This design was run with modified .lib files in place of the original ASAP7 PDK's. Gate delays, capacitances and power were changed (see the excerpt below), so these are not the results of the original ASAP7. The PDK's .lef, .gds and wire RC files are unchanged.

File: config.mk
export PLATFORM = asap7
export DESIGN_NAME = alu_ex_stage
export DESIGN_NICKNAME = d
export VERILOG_FILES = /design/src/rtl/alu_ex_stage.sv
export SDC_FILE = /design/constraint.sdc
export NUM_CORES = 1
export LEC_CHECK = 0
export BUFFER_PORTS_ARGS = -buffer_cell BUFx2_ASAP7_75t_R
export CAP_MARGIN = 20
export CORE_MARGIN = 2
export CORE_UTILIZATION = 46
export CORNER = TC
export CTS_BUF_LIST = BUFx8_ASAP7_75t_R
export DETAILED_ROUTE_END_ITERATION = 7
export GPL_TIMING_DRIVEN = 0
export PLACE_DENSITY = 0.74
export SETUP_SLACK_MARGIN = 2.0
export SLEW_MARGIN = 40
export SYNTH_ARGS = -nofsm -noshare
export SYNTH_HDL_FRONTEND = slang
export SYNTH_SLANG_ARGS = --single-unit
export TC_NLDM_LIB_FILES = /design/modified/asap7sc7p5t_AO_RVT_TT_nldm_211120.lib /design/modified/asap7sc7p5t_INVBUF_RVT_TT_nldm_220122.lib /design/modified/asap7sc7p5t_OA_RVT_TT_nldm_211120.lib /design/modified/asap7sc7p5t_SIMPLE_RVT_TT_nldm_211120.lib /design/modified/asap7sc7p5t_SEQ_RVT_TT_nldm_220123.lib
File: constraint.sdc
# times in ps, capacitances in fF
create_clock -name clk -period 300 [get_ports clk]
set_input_delay 60 -clock clk [delete_from_list [all_inputs] [get_ports clk]]
set_output_delay 60 -clock clk [all_outputs]
set_load 2 [all_outputs]
File: src/rtl/alu_ex_stage.sv
// alu_ex_stage: execute-stage sequencer around the combinational alu.
// It latches an issued op, holds it on the alu inputs for a fixed number of
// cycles, and then registers the result for writeback. It also owns the
// architectural flag register {N,Z,C,V}.
//
// state | meaning
// IDLE  | no op held, ready to accept
// EXEC  | op held on alu inputs, counting down its path delay
// DONE  | result registered, waiting for writeback to take it
module alu_ex_stage #(
  parameter int DATAW         = 32,
  parameter int FLAGW         = 4,
  parameter int REGW          = 5,
  parameter int MULDIV_CYCLES = 8
) (
  input  logic             clk,
  input  logic             rst_n,
  input  logic             in_valid,
  output logic             in_ready,
  input  logic [3:0]       in_aluop,
  input  logic [DATAW-1:0] in_opA,
  input  logic [DATAW-1:0] in_opB,
  input  logic             in_flagin,
  input  logic [REGW-1:0]  in_wbreg,
  input  logic             flush,
  output logic [3:0]       alu_aluop,
  output logic [DATAW-1:0] alu_opA,
  output logic [DATAW-1:0] alu_opB,
  input  logic [DATAW-1:0] alu_result,
  input  logic [DATAW-1:0] alu_special,
  input  logic [FLAGW-1:0] alu_flag,
  output logic             out_valid,
  input  logic             out_ready,
  output logic [DATAW-1:0] out_result,
  output logic [DATAW-1:0] out_special,
  output logic             out_special_we,
  output logic [REGW-1:0]  out_wbreg,
  output logic             out_divzero,
  output logic [FLAGW-1:0] flag_q,
  output logic             busy
);

  // Opcode encoding shared with the alu; only the multicycle group matters here.
  localparam logic [3:0] ALUOP_MUL  = 4'h8;
  localparam logic [3:0] ALUOP_MULU = 4'h9;
  localparam logic [3:0] ALUOP_DIV  = 4'hA;
  localparam logic [3:0] ALUOP_DIVU = 4'hB;

  // Countdown load for mul/div: capture happens MULDIV_CYCLES edges after accept.
  localparam logic [3:0] MD_LOAD = 4'(MULDIV_CYCLES - 1);

  // Flags forced on divide by zero: N=1, Z=0, C=0, V=1.
  localparam logic [FLAGW-1:0] DIVZERO_FLAGS = FLAGW'(4'b1001);

  typedef enum logic [1:0] {IDLE, EXEC, DONE} state_t;

  state_t          state;
  logic [3:0]      cnt;
  logic            flagin_q;
  logic [REGW-1:0] wbreg_q;

  logic in_is_muldiv;
  logic held_is_muldiv;
  logic held_divzero;
  logic accept;

  assign in_is_muldiv   = (in_aluop == ALUOP_MUL) || (in_aluop == ALUOP_MULU) ||
                          (in_aluop == ALUOP_DIV) || (in_aluop == ALUOP_DIVU);
  assign held_is_muldiv = (alu_aluop == ALUOP_MUL) || (alu_aluop == ALUOP_MULU) ||
                          (alu_aluop == ALUOP_DIV) || (alu_aluop == ALUOP_DIVU);
  assign held_divzero   = ((alu_aluop == ALUOP_DIV) || (alu_aluop == ALUOP_DIVU)) &&
                          (alu_opB == '0);

  assign in_ready = (state == IDLE) || ((state == DONE) && out_ready);
  assign accept   = in_valid && in_ready && !flush;
  assign busy     = (state != IDLE);

  // Sequencer: flush first, then capture/handshake, then accept of a new op.
  always_ff @(posedge clk or negedge rst_n) begin
    if (!rst_n) begin
      state          <= IDLE;
      cnt            <= '0;
      flagin_q       <= 1'b0;
      wbreg_q        <= '0;
      alu_aluop      <= '0;
      alu_opA        <= '0;
      alu_opB        <= '0;
      out_valid      <= 1'b0;
      out_result     <= '0;
      out_special    <= '0;
      out_special_we <= 1'b0;
      out_wbreg      <= '0;
      out_divzero    <= 1'b0;
      flag_q         <= '0;
    end else if (flush) begin
      state          <= IDLE;
      out_valid      <= 1'b0;
      out_special_we <= 1'b0;
      out_divzero    <= 1'b0;
    end else begin
      case (state)
        EXEC: begin
          if (cnt != 4'd0) begin
            cnt <= cnt - 4'd1;
          end else begin
            out_result     <= held_divzero ? '1 : alu_result;
            out_special    <= held_divzero ? alu_opA : alu_special;
            out_special_we <= held_is_muldiv;
            out_divzero    <= held_divzero;
            out_wbreg      <= wbreg_q;
            out_valid      <= 1'b1;
            if (flagin_q)
              flag_q <= held_divzero ? DIVZERO_FLAGS : alu_flag;
            state <= DONE;
          end
        end
        DONE: begin
          if (out_ready) begin
            out_valid      <= 1'b0;
            out_special_we <= 1'b0;
            out_divzero    <= 1'b0;
            state          <= IDLE;
          end
        end
        default: ;
      endcase

      // A new op overrides the IDLE/DONE next-state decided above.
      if (accept) begin
        alu_aluop <= in_aluop;
        alu_opA   <= in_opA;
        alu_opB   <= in_opB;
        flagin_q  <= in_flagin;
        wbreg_q   <= in_wbreg;
        cnt       <= in_is_muldiv ? MD_LOAD : 4'd0;
        state     <= EXEC;
      end
    end
  end

endmodule

File: asap7_excerpts/config.mk
# From asap7/config.mk (excerpt)
# A value set with ?= is a default, which the design's own settings replace.
export DONT_USE_CELLS          = *x1p*_ASAP7* *xp*_ASAP7*
export DONT_USE_CELLS          += SDF* ICG*
export IO_PLACER_H             ?= M4
export IO_PLACER_V             ?= M5
export PLACE_DENSITY ?= 0.60
export MIN_ROUTING_LAYER       ?= M2
export MIN_CLK_ROUTING_LAYER   ?= M4
export MAX_ROUTING_LAYER       ?= M7
File: asap7_excerpts/tech.lef
# From asap7/lef/asap7_tech_1x_201209.lef (excerpt)
LAYER M2
  TYPE ROUTING ;
  DIRECTION HORIZONTAL ;
  WIDTH 0.018 ;
  PITCH 0.045 0.036 ;
END M2
LAYER M3
  TYPE ROUTING ;
  DIRECTION VERTICAL ;
  PITCH 0.036 ;
  WIDTH 0.018 ;
END M3
LAYER M4
  TYPE ROUTING ;
  DIRECTION HORIZONTAL ;
  PITCH 0.048 ;
  WIDTH 0.024 ;
END M4
LAYER M5
  TYPE ROUTING ;
  DIRECTION VERTICAL ;
  PITCH 0.048 ;
  WIDTH 0.024 ;
END M5
LAYER M6
  TYPE ROUTING ;
  DIRECTION HORIZONTAL ;
  PITCH 0.064 ;
  WIDTH 0.032 ;
END M6
LAYER M7
  TYPE ROUTING ;
  DIRECTION VERTICAL ;
  PITCH 0.064 ;
  WIDTH 0.032 ;
  TYPE ROUTING ;
  DIRECTION VERTICAL ;
END M7
# From asap7/lef/asap7sc7p5t_28_R_1x_220121a.lef (excerpt)
SITE asap7sc7p5t
  CLASS CORE ;
  SIZE 0.054 BY 0.270 ;
END asap7sc7p5t
File: asap7_excerpts/setRC.tcl
# From asap7/setRC.tcl (excerpt)
# Resistance in kohm and capacitance in fF, per um of wire. Final timing uses extracted values instead.
set_layer_rc -layer M2 -resistance 4.62311E-02 -capacitance 1.84542E-01
set_layer_rc -layer M3 -resistance 3.63251E-02 -capacitance 1.53955E-01
set_layer_rc -layer M4 -resistance 2.03083E-02 -capacitance 1.89434E-01
set_layer_rc -layer M5 -resistance 1.93005E-02 -capacitance 1.71593E-01
set_layer_rc -layer M6 -resistance 1.18619E-02 -capacitance 1.76146E-01
set_layer_rc -layer M7 -resistance 1.25311E-02 -capacitance 1.47030E-01
set_wire_rc -signal -resistance 3.23151E-02 -capacitance 1.73323E-01
set_wire_rc -clock -resistance 5.13971E-02 -capacitance 1.44549E-01
File: asap7_excerpts/modified/cells.lib
/* modified .lib: these are not the original PDK's values */
/* Excerpt of the modified library that the flow read. Cells: for some kinds of gate, the type with
   the most total area after synthesis of the first run. Some cells of the worst setup path after
   synthesis of the first run are included. Some of that path's arcs have their delay table, with
   only the index points near the path's slews and loads. Where several tables fit an arc's edges,
   the slowest sets its delay; tables that set no delay on this path are left out. Further tables
   are examples, with their first few index points only. All files have the units and conditions of
   the first. Everything else is left out. */
/* /design/modified/asap7sc7p5t_AO_RVT_TT_nldm_211120.lib (modified) */
library (asap7sc7p5t_AO_RVT_TT_nldm_211120) {
  delay_model : table_lookup;
  capacitive_load_unit (1,ff);
  leakage_power_unit : "1pW";
  time_unit : "1ps";
  voltage_unit : "1V";
  input_threshold_pct_fall : 50;
  input_threshold_pct_rise : 50;
  nom_voltage : 0.7;
  output_threshold_pct_fall : 50;
  output_threshold_pct_rise : 50;
  slew_lower_threshold_pct_fall : 10;
  slew_lower_threshold_pct_rise : 10;
  slew_upper_threshold_pct_fall : 90;
  slew_upper_threshold_pct_rise : 90;
  lu_table_template (delay_template_7x7_x1) {
    variable_1 : input_net_transition;
    variable_2 : total_output_net_capacitance;
  }
  power_lut_template (power_template_7x7_x1) {
    variable_1 : input_transition_time;
    variable_2 : total_output_net_capacitance;
  }
  cell (AO21x1_ASAP7_75t_R) {
    area : 0.08748;
    leakage_power () {
      value : 75.2265;
    }
    pin (Y) {
      direction : output;
      function : "(A1 * A2) + (B)";
      internal_power () {
        related_pin : "B";
        when : "(!A1 * !A2)";
        rise_power (power_template_7x7_x1) {
          index_1 ("5, 10");
          index_2 ("0.72, 1.44");
          values ( \
            "0.075804, 0.0788445", \
            "0.072684, 0.0755528" \
          );
        }
      }
    }
    pin (A1) {
      direction : input;
      capacitance : 0.461501;
      rise_capacitance : 0.461501;
      fall_capacitance : 0.454408;
    }
    pin (A2) {
      direction : input;
      capacitance : 0.473117;
      rise_capacitance : 0.473117;
      fall_capacitance : 0.472776;
    }
    pin (B) {
      direction : input;
      capacitance : 0.473712;
      rise_capacitance : 0.468543;
      fall_capacitance : 0.473712;
    }
  }
  cell (AOI22x1_ASAP7_75t_R) {
    area : 0.1458;
    pin (Y) {
      direction : output;
      function : "(!A1 * !B1) + (!A1 * !B2) + (!A2 * !B1) + (!A2 * !B2)";
      timing () {
        related_pin : "B1";
        timing_sense : negative_unate;
        timing_type : combinational;
        when : "(!A1 * A2 * B2)";
        cell_rise (delay_template_7x7_x1) {
          index_1 ("10, 20, 40");
          index_2 ("0.72, 1.44");
          values ( \
            "15.0825, 18.1516", \
            "17.9414, 21.0853", \
            "22.4398, 26.0764" \
          );
        }
      }
    }
    pin (A1) {
      direction : input;
      capacitance : 0.889138;
      rise_capacitance : 0.889138;
      fall_capacitance : 0.874563;
    }
    pin (A2) {
      direction : input;
      capacitance : 1.00054;
      rise_capacitance : 1.00049;
      fall_capacitance : 1.00054;
    }
    pin (B1) {
      direction : input;
      capacitance : 0.811288;
      rise_capacitance : 0.811288;
      fall_capacitance : 0.810505;
    }
    pin (B2) {
      direction : input;
      capacitance : 0.930721;
      rise_capacitance : 0.919092;
      fall_capacitance : 0.930721;
    }
  }
}
/* /design/modified/asap7sc7p5t_INVBUF_RVT_TT_nldm_220122.lib (modified) */
library (asap7sc7p5t_INVBUF_RVT_TT_nldm_211120) {
  lu_table_template (delay_template_7x7_x1) {
    variable_1 : input_net_transition;
    variable_2 : total_output_net_capacitance;
  }
  power_lut_template (power_template_7x7_x1) {
    variable_1 : input_transition_time;
    variable_2 : total_output_net_capacitance;
  }
  cell (BUFx2_ASAP7_75t_R) {
    area : 0.0729;
    leakage_power () {
      value : 102.319;
    }
    pin (Y) {
      direction : output;
      function : "A";
    }
    pin (A) {
      direction : input;
      capacitance : 0.432766;
      rise_capacitance : 0.432766;
      fall_capacitance : 0.432726;
    }
  }
  cell (BUFx6f_ASAP7_75t_R) {
    area : 0.1458;
    pin (Y) {
      direction : output;
      function : "A";
      timing () {
        related_pin : "A";
        timing_sense : positive_unate;
        timing_type : combinational;
        cell_fall (delay_template_7x7_x1) {
          index_1 ("10, 20, 40");
          index_2 ("5.76, 11.52, 23.04");
          values ( \
            "21.7305, 25.8369, 33.1634", \
            "25.592, 29.6989, 37.0079", \
            "32.2665, 36.5161, 43.885" \
          );
        }
      }
    }
    pin (A) {
      direction : input;
      capacitance : 0.974325;
      rise_capacitance : 0.973369;
      fall_capacitance : 0.974325;
    }
  }
  cell (INVx1_ASAP7_75t_R) {
    area : 0.04374;
    leakage_power () {
      value : 33.7648;
    }
    pin (Y) {
      direction : output;
      function : "!A";
      timing () {
        related_pin : "A";
        timing_sense : negative_unate;
        timing_type : combinational;
        cell_rise (delay_template_7x7_x1) {
          index_1 ("5, 10");
          index_2 ("0.72, 1.44, 2.88");
          values ( \
            "6.69994, 9.54601, 15.1082", \
            "8.43838, 11.2674, 16.7935" \
          );
        }
      }
      internal_power () {
        related_pin : "A";
        rise_power (power_template_7x7_x1) {
          index_1 ("5, 10");
          index_2 ("0.72, 1.44");
          values ( \
            "0.108203, 0.111034", \
            "0.103451, 0.106122" \
          );
        }
      }
    }
    pin (A) {
      direction : input;
      capacitance : 0.613729;
      rise_capacitance : 0.613729;
      fall_capacitance : 0.613451;
    }
  }
}
/* /design/modified/asap7sc7p5t_OA_RVT_TT_nldm_211120.lib (modified) */
library (asap7sc7p5t_OA_RVT_TT_nldm_211120) {
  lu_table_template (delay_template_7x7_x1) {
    variable_1 : input_net_transition;
    variable_2 : total_output_net_capacitance;
  }
  cell (OA22x2_ASAP7_75t_R) {
    area : 0.1458;
    leakage_power () {
      value : 124.041;
    }
    pin (Y) {
      direction : output;
      function : "(A1 * B1) + (A1 * B2) + (A2 * B1) + (A2 * B2)";
      timing () {
        related_pin : "A1";
        timing_sense : positive_unate;
        timing_type : combinational;
        cell_rise (delay_template_7x7_x1) {
          index_1 ("5, 10");
          index_2 ("1.44, 2.88, 5.76");
          values ( \
            "16.5565, 19.3374, 24.1247", \
            "17.6808, 20.4527, 25.2433" \
          );
        }
      }
    }
    pin (A1) {
      direction : input;
      capacitance : 0.470622;
      rise_capacitance : 0.464896;
      fall_capacitance : 0.470622;
    }
    pin (A2) {
      direction : input;
      capacitance : 0.503842;
      rise_capacitance : 0.503842;
      fall_capacitance : 0.503338;
    }
    pin (B1) {
      direction : input;
      capacitance : 0.430131;
      rise_capacitance : 0.430062;
      fall_capacitance : 0.430131;
    }
    pin (B2) {
      direction : input;
      capacitance : 0.477007;
      rise_capacitance : 0.477007;
      fall_capacitance : 0.47116;
    }
  }
}
/* /design/modified/asap7sc7p5t_SIMPLE_RVT_TT_nldm_211120.lib (modified) */
library (asap7sc7p5t_SIMPLE_RVT_TT_nldm_211120) {
  lu_table_template (delay_template_7x7_x1) {
    variable_1 : input_net_transition;
    variable_2 : total_output_net_capacitance;
  }
  cell (AND2x2_ASAP7_75t_R) {
    area : 0.08748;
    leakage_power () {
      value : 67.4037;
    }
    pin (Y) {
      direction : output;
      function : "(A * B)";
    }
    pin (A) {
      direction : input;
      capacitance : 0.45916;
      rise_capacitance : 0.45916;
      fall_capacitance : 0.446598;
    }
    pin (B) {
      direction : input;
      capacitance : 0.500006;
      rise_capacitance : 0.499724;
      fall_capacitance : 0.500006;
    }
  }
  cell (AND4x1_ASAP7_75t_R) {
    area : 0.10206;
    pin (Y) {
      direction : output;
      function : "(A * B * C * D)";
      timing () {
        related_pin : "D";
        timing_sense : positive_unate;
        timing_type : combinational;
        cell_rise (delay_template_7x7_x1) {
          index_1 ("5, 10, 20");
          index_2 ("0.72, 1.44");
          values ( \
            "35.5063, 40.4988", \
            "36.5963, 41.5883", \
            "38.4665, 43.4503" \
          );
        }
      }
    }
    pin (A) {
      direction : input;
      capacitance : 0.564889;
      rise_capacitance : 0.56379;
      fall_capacitance : 0.564889;
    }
    pin (B) {
      direction : input;
      capacitance : 0.524895;
      rise_capacitance : 0.524895;
      fall_capacitance : 0.514111;
    }
    pin (C) {
      direction : input;
      capacitance : 0.521839;
      rise_capacitance : 0.521839;
      fall_capacitance : 0.509285;
    }
    pin (D) {
      direction : input;
      capacitance : 0.53939;
      rise_capacitance : 0.53939;
      fall_capacitance : 0.527062;
    }
  }
  cell (NAND2x1_ASAP7_75t_R) {
    area : 0.08748;
    leakage_power () {
      value : 40.1436;
    }
    pin (Y) {
      direction : output;
      function : "(!A) + (!B)";
    }
    pin (A) {
      direction : input;
      capacitance : 0.772343;
      rise_capacitance : 0.772343;
      fall_capacitance : 0.744097;
    }
    pin (B) {
      direction : input;
      capacitance : 0.772458;
      rise_capacitance : 0.771298;
      fall_capacitance : 0.772458;
    }
  }
  cell (NAND3x1_ASAP7_75t_R) {
    area : 0.16038;
    pin (Y) {
      direction : output;
      function : "(!A) + (!B) + (!C)";
      timing () {
        related_pin : "B";
        timing_sense : negative_unate;
        timing_type : combinational;
        cell_fall (delay_template_7x7_x1) {
          index_1 ("10, 20, 40");
          index_2 ("2.88, 5.76");
          values ( \
            "12.4312, 18.7134", \
            "14.3674, 20.6936", \
            "17.4521, 24.48" \
          );
        }
      }
    }
    pin (A) {
      direction : input;
      capacitance : 1.00899;
      rise_capacitance : 1.00814;
      fall_capacitance : 1.00899;
    }
    pin (B) {
      direction : input;
      capacitance : 0.983057;
      rise_capacitance : 0.983057;
      fall_capacitance : 0.941593;
    }
    pin (C) {
      direction : input;
      capacitance : 0.94224;
      rise_capacitance : 0.94224;
      fall_capacitance : 0.89686;
    }
  }
  cell (NOR2x1_ASAP7_75t_R) {
    area : 0.08748;
    leakage_power () {
      value : 52.5202;
    }
    pin (Y) {
      direction : output;
      function : "(!A * !B)";
      timing () {
        related_pin : "A";
        timing_sense : negative_unate;
        timing_type : combinational;
        cell_rise (delay_template_7x7_x1) {
          index_1 ("5, 10, 20");
          index_2 ("0.72, 1.44");
          values ( \
            "9.59102, 12.4904", \
            "11.1448, 14.0671", \
            "13.6119, 16.8636" \
          );
        }
      }
    }
    pin (A) {
      direction : input;
      capacitance : 0.720979;
      rise_capacitance : 0.693895;
      fall_capacitance : 0.720979;
    }
    pin (B) {
      direction : input;
      capacitance : 0.73237;
      rise_capacitance : 0.73237;
      fall_capacitance : 0.730591;
    }
  }
  cell (OR2x2_ASAP7_75t_R) {
    area : 0.08748;
    pin (Y) {
      direction : output;
      function : "(A) + (B)";
      timing () {
        related_pin : "B";
        timing_sense : positive_unate;
        timing_type : combinational;
        cell_fall (delay_template_7x7_x1) {
          index_1 ("20, 40, 80");
          index_2 ("1.44, 2.88");
          values ( \
            "31.42, 35.358", \
            "38.256, 42.2532", \
            "47.9032, 52.0789" \
          );
        }
      }
    }
    pin (A) {
      direction : input;
      capacitance : 0.344568;
      rise_capacitance : 0.336911;
      fall_capacitance : 0.344568;
    }
    pin (B) {
      direction : input;
      capacitance : 0.35412;
      rise_capacitance : 0.35412;
      fall_capacitance : 0.3533;
    }
  }
  cell (OR3x1_ASAP7_75t_R) {
    area : 0.08748;
    leakage_power () {
      value : 51.369;
    }
    pin (Y) {
      direction : output;
      function : "(A) + (B) + (C)";
    }
    pin (A) {
      direction : input;
      capacitance : 0.402226;
      rise_capacitance : 0.402226;
      fall_capacitance : 0.4008;
    }
    pin (B) {
      direction : input;
      capacitance : 0.376082;
      rise_capacitance : 0.368385;
      fall_capacitance : 0.376082;
    }
    pin (C) {
      direction : input;
      capacitance : 0.376277;
      rise_capacitance : 0.367862;
      fall_capacitance : 0.376277;
    }
  }
  cell (TIEHIx1_ASAP7_75t_R) {
    area : 0.04374;
    leakage_power () {
      value : 0.701466;
    }
    pin (H) {
      direction : output;
      function : "1";
    }
  }
  cell (XNOR2x2_ASAP7_75t_R) {
    area : 0.16038;
    leakage_power () {
      value : 125.365;
    }
    pin (Y) {
      direction : output;
      function : "(A * B) + (!A * !B)";
      timing () {
        related_pin : "A";
        timing_sense : positive_unate;
        timing_type : combinational;
        when : "B";
        cell_rise (delay_template_7x7_x1) {
          index_1 ("5, 10");
          index_2 ("1.44, 2.88, 5.76");
          values ( \
            "21.8972, 25.5927, 31.939", \
            "23.0518, 26.7467, 33.0943" \
          );
        }
      }
    }
    pin (A) {
      direction : input;
      capacitance : 0.826757;
      rise_capacitance : 0.823134;
      fall_capacitance : 0.826757;
    }
    pin (B) {
      direction : input;
      capacitance : 0.799296;
      rise_capacitance : 0.799296;
      fall_capacitance : 0.710404;
    }
  }
}
/* /design/modified/asap7sc7p5t_SEQ_RVT_TT_nldm_220123.lib (modified) */
library (asap7sc7p5t_SEQ_RVT_TT_nldm_220123) {
  lu_table_template (delay_template_7x7) {
    variable_1 : input_net_transition;
    variable_2 : total_output_net_capacitance;
  }
  power_lut_template (passive_power_template_7x1) {
    variable_1 : input_transition_time;
  }
  cell (DFFASRHQNx1_ASAP7_75t_R) {
    area : 0.37908;
    leakage_power () {
      value : 129.85;
    }
    pin (QN) {
      direction : output;
      function : "IQN";
      timing () {
        related_pin : "CLK";
        timing_sense : non_unate;
        timing_type : rising_edge;
        cell_rise (delay_template_7x7) {
          index_1 ("5, 10");
          index_2 ("0.72, 1.44");
          values ( \
            "37.4388, 41.225", \
            "38.6978, 42.4828" \
          );
        }
      }
    }
    pin (CLK) {
      direction : input;
      capacitance : 0.347174;
      rise_capacitance : 0.347174;
      fall_capacitance : 0.345822;
      internal_power () {
        when : "(!D * !RESETN * !SETN * !QN)";
        rise_power (passive_power_template_7x1) {
          index_1 ("5, 10, 20");
          values ( \
            "0.213611, 0.211286, 0.207382" \
          );
        }
      }
    }
    pin (D) {
      direction : input;
      capacitance : 0.421259;
      rise_capacitance : 0.421259;
      fall_capacitance : 0.419066;
    }
    pin (RESETN) {
      direction : input;
      capacitance : 0.554842;
      rise_capacitance : 0.554842;
      fall_capacitance : 0.552993;
    }
    pin (SETN) {
      direction : input;
      capacitance : 0.809588;
      rise_capacitance : 0.80793;
      fall_capacitance : 0.809588;
    }
    ff (IQN,IQNN) {
      clear : "!SETN";
      clocked_on : "CLK";
      next_state : "!D";
      preset : "!RESETN";
    }
  }
}
Results with the modified .lib:
======== Yosys cells after proc, flatten, opt, wreduce, memory -nomap -nowiden ========
Cells that the tools add are included.
Widths: inputs -> output; s select.
cells by class
  equality and inequality tests ........... 14
  add/subtract/negate cells ............... 1
  bitwise logic cells ..................... 2
  reductions and logical operators ........ 27
  multiplexer cells ....................... 22
operator list
  kind                 number
  $mux 32              2
  $eq 4x4->1 const B   8
  $logic_not 32->1     1
  $mux 4               4
  $reduce_and 3->1     4
  $logic_or 1x1->1     8
  $mux 2               4
  $ne 4x4->1 const B   2
  $reduce_bool 4->1    2
  $mux 1               7
  $ne 3x3->1 const B   2
  $pmux 1 s2           3
  $reduce_bool 2->1    3
  $logic_and 1x1->1    4
  $pmux 2 s2           1
  $reduce_and 4->1     1
  $sub 4x1->4 const B  1
  $mux 3               1
  $reduce_bool 3->1    1
  $eq 2x1->1 const B   1
  $eq 2x2->1 const B   1
  $logic_not 2->1      1
  $not 1->1            2
  $reduce_and 2->1     1
  $logic_not 1->1      1
storage, ports and cells
  register bits after elaboration ......... 156
  logic and storage cells ................. 80

======== Logic depth before layout (Yosys ltp) ========
Gate-level depths: netlist of the first run.
  word-level depth ........................ 7
  depth in mapped cells ................... 8

======== Worst setup path before layout of the first run ========
Ideal clock, no wire load.
  kind .................................... reg-to-reg
  start point ............................. register alu_opB[19]
  end point ............................... register out_result[12]
  path buffers ............................ 2
  data required time ...................... 279.5 ps
  cell stages (with the launch flop) ...... 8
  setup slack ............................. 37.1 ps
  clock period less this slack ............ 262.9 ps
  arrival ................................. 242.3 ps
  path through ............................ DFFASRHQNx1 > AND4x1 > AND5x2 > NAND3x1 > OR2x2 > BUFx6f > BUFx12f > AOI22x1
between the ends
  word-level cells in the longest chain between the ends .. 3
ends and longest elaborated chain
  item                    line  RTL
  start, declared         28    output logic [DATAW-1:0] alu_opB,
  start signal, assigned  132   alu_opB <= in_opB;
  $logic_not 32->1        72    (alu_opB == '0);
  $logic_and 1x1->1       71    assign held_divzero = ((alu_aluop == ALUOP_DIV) || (alu_aluop == ALUOP_DIVU)) &&
  $mux 32                 106   out_result <= held_divzero ? '1 : alu_result;
  end signal, assigned    106
  end, declared           34    output logic [DATAW-1:0] out_result,
Every way passes these cells.
A chain may end at the register's enable or synchronous reset.

======== Worst setup path in the final report of the first run ========
  start point ............................. register alu_opB[19]
  end point ............................... register out_special[12]
between the ends
  word-level cells in the longest chain between the ends .. 3
ends and longest elaborated chain
  item                  line  RTL
  $logic_not 32->1      72
  $logic_and 1x1->1     71
  $mux 32               107   out_special <= held_divzero ? alu_opA : alu_special;
  end signal, assigned  107
  end, declared         35    output logic [DATAW-1:0] out_special,
Every way passes these cells.

======== Use of the excerpt's cells after synthesis of the first run ========
cells by type
  cell                           number  area (sq um)
  DFFASRHQNx1                    156     59.136
  AO21x1                         106     9.273
  INVx1                          150     6.561
  AND2x2                         71      6.211
  OA22x2                         34      4.957
  AOI22x1                        32      4.666
  AND4x1                         36      3.674
  NOR2x1                         41      3.587
  BUFx2                          44      3.208
  NAND2x1                        11      0.962
  NAND3x1                        4       0.642
  OR3x1                          6       0.525
  OR2x2                          3       0.262
  XNOR2x2                        1       0.160
  BUFx6f                         1       0.146
  TIEHIx1                        1       0.044
  types not in the excerpt (11)  74      8.515
  total                          771     112.528

======== Worst setup path after synthesis of the first run, arc by arc ========
Ideal clock, no wire load.
launch
  kind .................................... reg-to-reg
  clock arrival at the launching flip-flop .. 0.0 ps
arc by arc
  cell         arc      edges       input transition (ps)  fanout  load capacitance (fF)  arc delay (ps)
  DFFASRHQNx1  CLK->QN  rise->rise  0.0                    2       1.15                   38.5
  AND4x1       D->Y     rise->rise  17.1                   1       0.89                   39.1
  AND5x2       E->Y     rise->rise  19.3                   6       3.24                   56.2
  NAND3x1      B->Y     rise->fall  29.3                   7       3.39                   17.0
  OR2x2        B->Y     fall->fall  22.0                   1       0.97                   30.8
  BUFx6f       A->Y     fall->fall  11.2                   6       8.12                   23.9
  BUFx12f      A->Y     fall->fall  15.2                   10      8.11                   22.8
  AOI22x1      B1->Y    fall->rise  11.0                   1       0.42                   14.1
end of the path
  arrival ................................. 242.3 ps
  data required time ...................... 279.5 ps
  setup slack ............................. 37.1 ps

Results with the modified .lib:
==> metrics.log, run 1 <==
INFO  metric run_status = complete, no violations
INFO  metric layout.area.seq = 59.1 µm²
INFO  metric number_of_global_route_vias_before_repair = a little over 8000
INFO  metric worstHoldPathType = in -> async
INFO  metric synth-compound-area-share = 21.3%
INFO  metric comb_power_share = 43.1%
INFO  metric finalWirelength = approximately 3.1 mm
INFO  metric synthXorXnorAreaFrac = less than 1%
INFO  metric worst_hold_slack = 5.33 ps
INFO  metric grt_usage = 9.42%
INFO  metric ys_types = 27
INFO  metric cts_hold_repair.buffers = 0
INFO  metric io_buffers = ~290
INFO  metric insertion_delay_to_the_later_sink_of_the_worst_skew_pair = ~67 ps
INFO  metric die_x = a little under 20 µm
INFO  metric fin_crit_sh = a little over nine tenths
INFO  metric switching_share = a little over 40%
INFO  metric crit_type = reg -> reg
INFO  metric vias = about 8700
INFO  metric finalMaxSlewViolations = 0
INFO  metric power_density = 14300 nW/µm²
INFO  metric cp_data_required_time = 354 ps
INFO  metric maxCapViolations = 0
INFO  metric initial_utilization = a little under half
INFO  metric pin_count_of_the_biggest_net_entering_global_routing = 63
INFO  metric chip_height = roughly 20 µm
INFO  metric reg2reg_depth = 6
INFO  metric sequentialPowerShare = 40.8%
INFO  metric max-slew-margin-rel = between 70% and 80%
INFO  metric nets = approximately 1400
INFO  metric cts-buffers-inserted = 17
INFO  metric postSynthRegisterBits = 156
INFO  metric worst-path-max-fanout = 10
INFO  metric clock_tree.root_cell = BUFx8
INFO  metric tightestPinTransition = about 93 ps
INFO  metric globalRoute.totalOverflow = 0
INFO  metric floorplan.core_area = 239 µm²
INFO  metric worst-endpoint-arrival = 346 ps
INFO  metric power.switching = between 0.8 and 0.9 mW
INFO  metric final_hold_viol_count = 0
INFO  metric fp.dieArea = between 300 and 400 µm²
INFO  metric layout-drive-gt1-share = 42.8%
INFO  metric first_pass_iters = 4
INFO  metric worst_setup_path_end_kind = register
INFO  metric crit_path_start_kind = register
INFO  metric io_pins = slightly below 300
INFO  metric final-setup-viol-count = 0
INFO  metric multi_input_area = between 40 and 50 µm²
INFO  metric max_freq = around 3400 MHz
INFO  metric setup_ws = between 7 and 8 ps
INFO  metric r2r_slack = 8 ps
INFO  metric cts_sinks = around 160
INFO  metric synth_adder_area_share = 0%
INFO  metric postRouteAntennaNets = 0
INFO  metric clk_slew_on_worst_s_h_paths = about 19 ps
INFO  metric tritoncts = done
INFO  metric netlist_instances = around 770
INFO  metric vdd_ir_drop_max = just over 0.005 V
INFO  metric wl_per_cell = 2.24 µm
INFO  metric htree_levels = 4
INFO  metric area_growth = 32.5%
INFO  metric timing.final.crit_period = 292 ps
INFO  metric power.internal = about 1.3 mW
INFO  metric post_place_cell_area = about 140 µm²
INFO  metric drc_errors = 0
INFO  metric preCtsSetupSlack = around 4.6 ps
INFO  metric post_synth.cell_area_avg = around 0.15 µm²
INFO  metric vias_per_cell = 6.40
INFO  metric num-fill-cells = approximately 1400
INFO  metric worst_r2r_endpoint = out_special[12]
INFO  metric pwr-share-clk = roughly 16%
INFO  metric ff_to_ff_start = alu_opB[19]
INFO  metric detailroute.wirelength.m3 = around 1.3 mm
INFO  metric place_congestion = between 0.5 and 0.6
INFO  metric placed_cells = between 1000 and 1500
INFO  metric m4_length = 450 µm
INFO  metric post_synth_main_area_contributors = DFFASRHQNx1 (53%), AO21x1 (8.2%), INVx1 (5.8%), AND2x2 (5.5%), OA22x2 (4.4%)
INFO  metric core.rowCount = 57
INFO  metric netlist_area_before_placement = ~110 µm²
INFO  metric cts.path.max_buffers = 2
INFO  metric diodes = 0
INFO  metric grt_pass1_wl = 4.57 mm
INFO  metric total_leakage_power = 64.0 nW
INFO  metric final_cells = ~1400
INFO  metric detailedPlacementHpwl = ~2.5 mm
INFO  metric yosys_warnings = 1
INFO  metric setup_skew_after_layout = 5.31 ps
INFO  metric cts_setup_buffers = 0
INFO  metric synth-seq-area-share = 52.6%
INFO  metric detail_route.iter0.violations = approximately 220
INFO  metric routedLengthm2 = roughly 1 mm
INFO  metric yosys.area_share.simple = 15.5%
INFO  metric grt_setup_unrepaired = yes
INFO  metric synth_comb_area_leader = compound AO/OA/AOI/OAI gates
INFO  metric synthDominantCellAreaShare = between 50% and 60%
INFO  metric postLayoutCellArea = ~150 µm²
INFO  metric netlist.top_cell.by_area = DFFASRHQNx1
INFO  metric util_after_layout = between 60% and 70%
layer usage:
| metal | vias to the layer above | track usage (%) | part of all wire (%) |
|---|---|---|---|
| M7 | - | 0 | 0 |
| M6 | 0 | 0 | 0 |
| M5 | 2 | 6.22 | 11 |
| M4 | 207 | 5.64 | 15 |
| M3 | 663 | 16.5 | 42 |
| M2 | 4585 | 18.8 | 33 |
| M1 | 3292 | - | - |
state kept, by name, summed over array words and instances (netlist names):
| signal | count |
|---|---|
| alu_opA | 32 |
| alu_opB | 32 |
| out_result | 32 |
| out_special | 32 |
| out_wbreg | 5 |
| wbreg_q | 5 |
| alu_aluop | 4 |
| cnt | 4 |
| flag_q | 4 |
| state | 2 |
| flagin_q | 1 |
| out_divzero | 1 |
| out_special_we | 1 |
| out_valid | 1 |
layout by cell type (no fill, tap or decap), types with 3 or more instances in the layout:
cell type	count
OR2x2	3
AOI22x1	32
TIEHIx1	156
INVx1	151
AND2x2	71
AND5x1	5
BUFx3	6
NAND3x1	3
DFFASRHQNx1	156
BUFx8	18
OA21x2	38
BUFx12f	3
OA22x2	34
BUFx2	332
OR3x1	6
NOR2x1	41
INVx3	3
NAND2x1	11
OAI22x1	4
BUFx4f	7
AND4x1	35
INVx4	5
AO21x1	106
AND3x1	7
synth_stat cells, drive strengths merged:
master and instances:
DFFASRHQN 156, INV 150, AO21 108, AND2 71
BUF 58, NOR2 41, OA21 38, AND4 36
OA22 34, AOI22 32, NAND2 11, AND3 8
AND5 6, OR3 6, NAND3 4, OAI22 4
OR2 3, OAI21 2, AOI211 1, TIEHI 1
XNOR2 1
stage by stage:
stage	power (mW)	TNS, ps
after CTS	2.15	0
final	2.14	0
after global placement	1.80	-818
after detailed placement	1.81	0
after floorplan	1.49	0
after global routing	2.24	0
critical path, cell delays in order (launching register included):
cell,delay (ps)
DFFASRHQNx1,45
AND4x1,40
AND5x2,66
BUFx2,45
AND4x1,42
AO21x1,23
OA22x2,16
power groups by stage:
stage,clock network [mW],registers (mW),logic [mW]
2_1_floorplan,0,0.870,0.620
3_3_place_gp,0,0.882,0.918
3_5_place_dp,0,0.886,0.927
4_1_cts,0.350,0.874,0.931
5_1_grt,0.370,0.886,0.984
6_report,0.344,0.872,0.920
worst max-delay path by stage:
stage	start	end	slack [ps]	cells after the start
after floorplan	alu_opB[19]	out_result[12]	37	7
after global placement	rst_n	alu_opA[8]	-13	1
after detailed placement	alu_opB[4]	out_special[4]	5	6
after CTS	alu_opB[19]	out_result[15]	6	7
after global routing	alu_opB[4]	out_special[5]	0.2	6
final	alu_opB[19]	out_special[12]	8	6
layout make-up:
type | count | share of cell area [%]
Tie cell | 156 | 4.58
Inverter | 150 | 4.40
Clock inverter | 14 | 0.763
Timing Repair Buffer | 294 | 14.8
Tap cell | 114 | 2.23
Clock buffer | 18 | 2.11
Buffer | 58 | 3.53
Sequential cell | 156 | 39.7
Multi-Input combinational cell | 406 | 28.0
cells by family (layout without fill, tap and decap cells):
logic type,after synthesis,in the layout
other,1,156
AOI/OAI and AO/OA,219,219
buffers and inverters,208,534
and+or+nand+nor,186,186
DFF,156,156
xor gates and xnor gates,1,1
repair_timing:
action	in CTS	in global routing
endpoints found under the hold margin	0	0
endpoints found under the setup margin	16	37
pin swaps	0	0
gates resized for setup	1	5
Note: power is estimated with default switching activity, not from simulation.
==> run 2: changes to the inputs <==
- PLACE_DENSITY: 0.74 -> 0.77
- clock period: 300 -> 250 ps (I/O delays scaled with it)
Results with the modified .lib:
==> run 2 against run 1 <==
The flow now finishes with violations (setup timing); global-route usage increased by 0.12 points; power rose by 22%; sequential cell count is the same; wire length is 1.5% higher; final cell count grew 1.5%; setup slack lost 26 ps; register-to-register slack lost 26 ps; non-clock buffer count rose by 20; sequential share of layout area decreased by 1.2 points; largest power group unchanged.
==> metrics.log, run 2 (synthesized netlist as in run 1, its figures left out) <==
INFO  metric die_x = 19.6 µm (unchanged)
INFO  metric final-setup-viol-count = 65 (was 0)
INFO  metric max-slew-margin-rel = 72.0% (was 71.0%)
INFO  metric clk_slew_on_worst_s_h_paths = 17 ps (was 19 ps)
INFO  metric failed_checks = setup timing
INFO  metric setup_ws = -18.2 ps (was 7.50 ps)
INFO  metric cts.path.max_buffers = 2 (unchanged)
INFO  metric core.rowCount = 57 (unchanged)
INFO  metric final_hold_viol_count = 0 (unchanged)
INFO  metric power_density = 16900 nW/µm² (was 14300 nW/µm²)
INFO  metric fp.dieArea = 386 µm² (unchanged)
INFO  metric nets = 1406 (was 1386)
INFO  metric vdd_ir_drop_max = 0.00666 V (was 0.00511 V)
INFO  metric tns = -868 ps (was 0 ps)
INFO  metric io_pins = 293 (unchanged)
INFO  metric floorplan.core_area = 239 µm² (unchanged)
INFO  metric chip_height = 19.6 µm (unchanged)
INFO  metric max_freq = 3730 MHz (was 3420 MHz)
INFO  metric detailedPlacementHpwl = 2.50 mm (was 2.48 mm)
INFO  metric drc_errors = 0 (unchanged)
INFO  metric num-fill-cells = 1274 (was 1392)
INFO  metric routedLengthm2 = 1.03 mm (was 1.00 mm)
INFO  metric grt_usage = 9.55% (was 9.42%)
INFO  metric crit_type = reg -> reg (unchanged)
INFO  metric mostFrequentLayoutCells = BUFx2 (321), DFFASRHQNx1 (156), TIEHIx1 (156), INVx1 (150), AO21x1 (106) (was BUFx2 (332), DFFASRHQNx1 (156), TIEHIx1 (156), INVx1 (151), AO21x1 (106))
INFO  metric place_congestion = 0.552 (was 0.557)
INFO  metric cp_data_required_time = 302 ps (was 354 ps)
INFO  metric worst-endpoint-arrival = 320 ps (was 346 ps)
INFO  metric worst-path-buf-inv = 1 (unchanged)
INFO  metric layout-drive-gt1-share = 44.4% (was 42.8%)
INFO  metric worst-path-max-fanout = 10 (unchanged)
INFO  metric initial_utilization = 47.0% (unchanged)
INFO  metric globalRoute.totalOverflow = 0 (unchanged)
INFO  metric cts_sinks = 156 (unchanged)
INFO  metric detailroute.wirelength.m3 = 1.35 mm (was 1.28 mm)
INFO  metric vias = 8803 (was 8749)
INFO  metric setup_skew_after_layout = 7.46 ps (was 5.31 ps)
INFO  metric multi_input_area = 42.9 µm² (was 41.7 µm²)
INFO  metric fin_crit_sh = 107% (was 97.5%)
INFO  metric totalPowerFinal = 2.60 mW (was 2.14 mW)
INFO  metric worst_setup_path_end_kind = register (unchanged)
INFO  metric worstPathCellList = AND4x1 -> AND5x2 -> BUFx6f -> AND4x1 -> AO21x1 -> OA22x2 (was AND4x1 -> AND5x2 -> BUFx2 -> AND4x1 -> AO21x1 -> OA22x2)
INFO  metric timing.final.crit_period = 268 ps (was 292 ps)
INFO  metric clock_tree.root_cell = BUFx8 (unchanged)
INFO  metric detail_route.iter0.violations = 191 (was 217)
INFO  metric worstHoldPathType = in -> reg (was in -> async)
INFO  metric util_after_layout = 64.2% (was 62.3%)
INFO  metric tightestPinTransition = 89.5 ps (was 92.9 ps)
INFO  metric area_growth = 36.7% (was 32.5%)
INFO  metric slowest_cell_delay_on_critical_path = 57 ps (was 66 ps)
INFO  metric cts-buffers-inserted = 17 (unchanged)
INFO  metric maxCapViolations = 0 (unchanged)
INFO  metric postRouteAntennaNets = 0 (unchanged)
INFO  metric finalWirelength = 3.10 mm (was 3.06 mm)
INFO  metric critical_path.slowest_cell = AND5x2 (unchanged)
INFO  metric m4_length = 415 µm (was 450 µm)
INFO  metric vias_per_cell = 6.35 (was 6.40)
INFO  metric number_of_global_route_vias_before_repair = 8236 (was 8149)
INFO  metric diodes = 0 (unchanged)
INFO  metric pin_count_of_the_biggest_net_entering_global_routing = 63 (unchanged)
INFO  metric io_buffers = 292 (unchanged)
INFO  metric wl_per_cell = 2.24 µm (about the same)
INFO  metric first_pass_iters = 4 (unchanged)
INFO  metric grt_setup_unrepaired = yes (unchanged)
INFO  metric tritoncts = done (unchanged)
INFO  metric total_leakage_power = 70.9 nW (was 64.0 nW)
INFO  metric insertion_delay_to_the_later_sink_of_the_worst_skew_pair = 69 ps (was 67 ps)
INFO  metric finalMaxSlewViolations = 0 (unchanged)
INFO  metric preCtsSetupSlack = -41.5 ps (was 4.55 ps)
INFO  metric family_of_cells_with_the_greatest_summed_delay_on_the_critical_path = simple AND/OR/NAND/NOR gates (unchanged)
INFO  metric crit_path_start_kind = register (unchanged)
INFO  metric most_common_library_cell_in_the_layout_ignoring_fill_and_taps = BUFx2 (unchanged)
INFO  metric run_status = finished, violations left (was complete, no violations)
INFO  metric layout.area.seq = 59.1 µm² (unchanged)
INFO  metric grt_pass1_wl = 4.64 mm (was 4.57 mm)
INFO  metric htree_levels = 4 (unchanged)
INFO  metric crit_path_frequent_cell = AND4x1 (unchanged)
## run 2: layout make-up
| class | count | share of cell area, % |
|---|---|---|
| Multi-Input combinational cell | 406 | 27.9 |
| Timing Repair Buffer | 316 | 16.1 |
| Tap cell | 114 | 2.16 |
| Sequential cell | 156 | 38.5 |
| Inverter | 150 | 4.27 |
| Buffer | 56 | 3.92 |
| Tie cell | 156 | 4.44 |
| Clock inverter | 14 | 0.730 |
| Clock buffer | 18 | 2.05 |
## run 2: metal layers
layer / up-vias / track usage (%)
M7: - / 0
M6: 0 / 0
M5: 4 / 5.89
M4: 205 / 4.98
M3: 640 / 17.3
M2: 4623 / 19.3
M1: 3331 / -
## run 2: repair_timing
| item | CTS | global route |
|---|---|---|
| hold buffers | 1 | 0 |
| cloned | 1 | 3 |
| pin swaps | 24 | 10 |
| gates resized for setup | 42 | 23 |
| endpoints found under the hold margin | 44 | 0 |
| setup buffers | 12 | 5 |
| endpoints found under the setup margin | 153 | 127 |
## run 2: final timing paths
kind                            slack (ps)              to   startpoint  cells after the start
min in group asynchronous               12  out_result[23]        rst_n                      2
worst min-delay path                     5       flag_q[1]  alu_flag[1]                      3
worst max-delay path                   -18  out_special[9]  alu_opB[15]                      6
max in group asynchronous              153      alu_opA[4]        rst_n                      3
worst min register to register          39       out_valid    out_valid                      1
worst max register to register         -18  out_special[9]  alu_opB[15]                      6
## run 2: worst min-delay path, stage by stage
cell and delay [ps]:
BUFx2 17, NAND2x1 9, OAI22x1 6
## run 2: metrics by stage
stage | instance area [µm²] | hold WS [ps] | std cells
after detailed placement | 145 | 39.6 | 1334
after global placement | 144 | 39.4 | 1332
after floorplan | 119 | 34.6 | 926
after global routing | 154 | 1.05 | 1386
final | 154 | 5.29 | 1386
after CTS | 152 | 3.72 | 1379
## run 2: power breakdown
part | leakage [nW] | switching (mW) | total [mW] | internal (mW)
Combinational | 54.4 | 0.677 | 1.14 | 0.465
Sequential | 12.4 | 0.142 | 1.05 | 0.907
Clock | 4.05 | 0.247 | 0.411 | 0.164
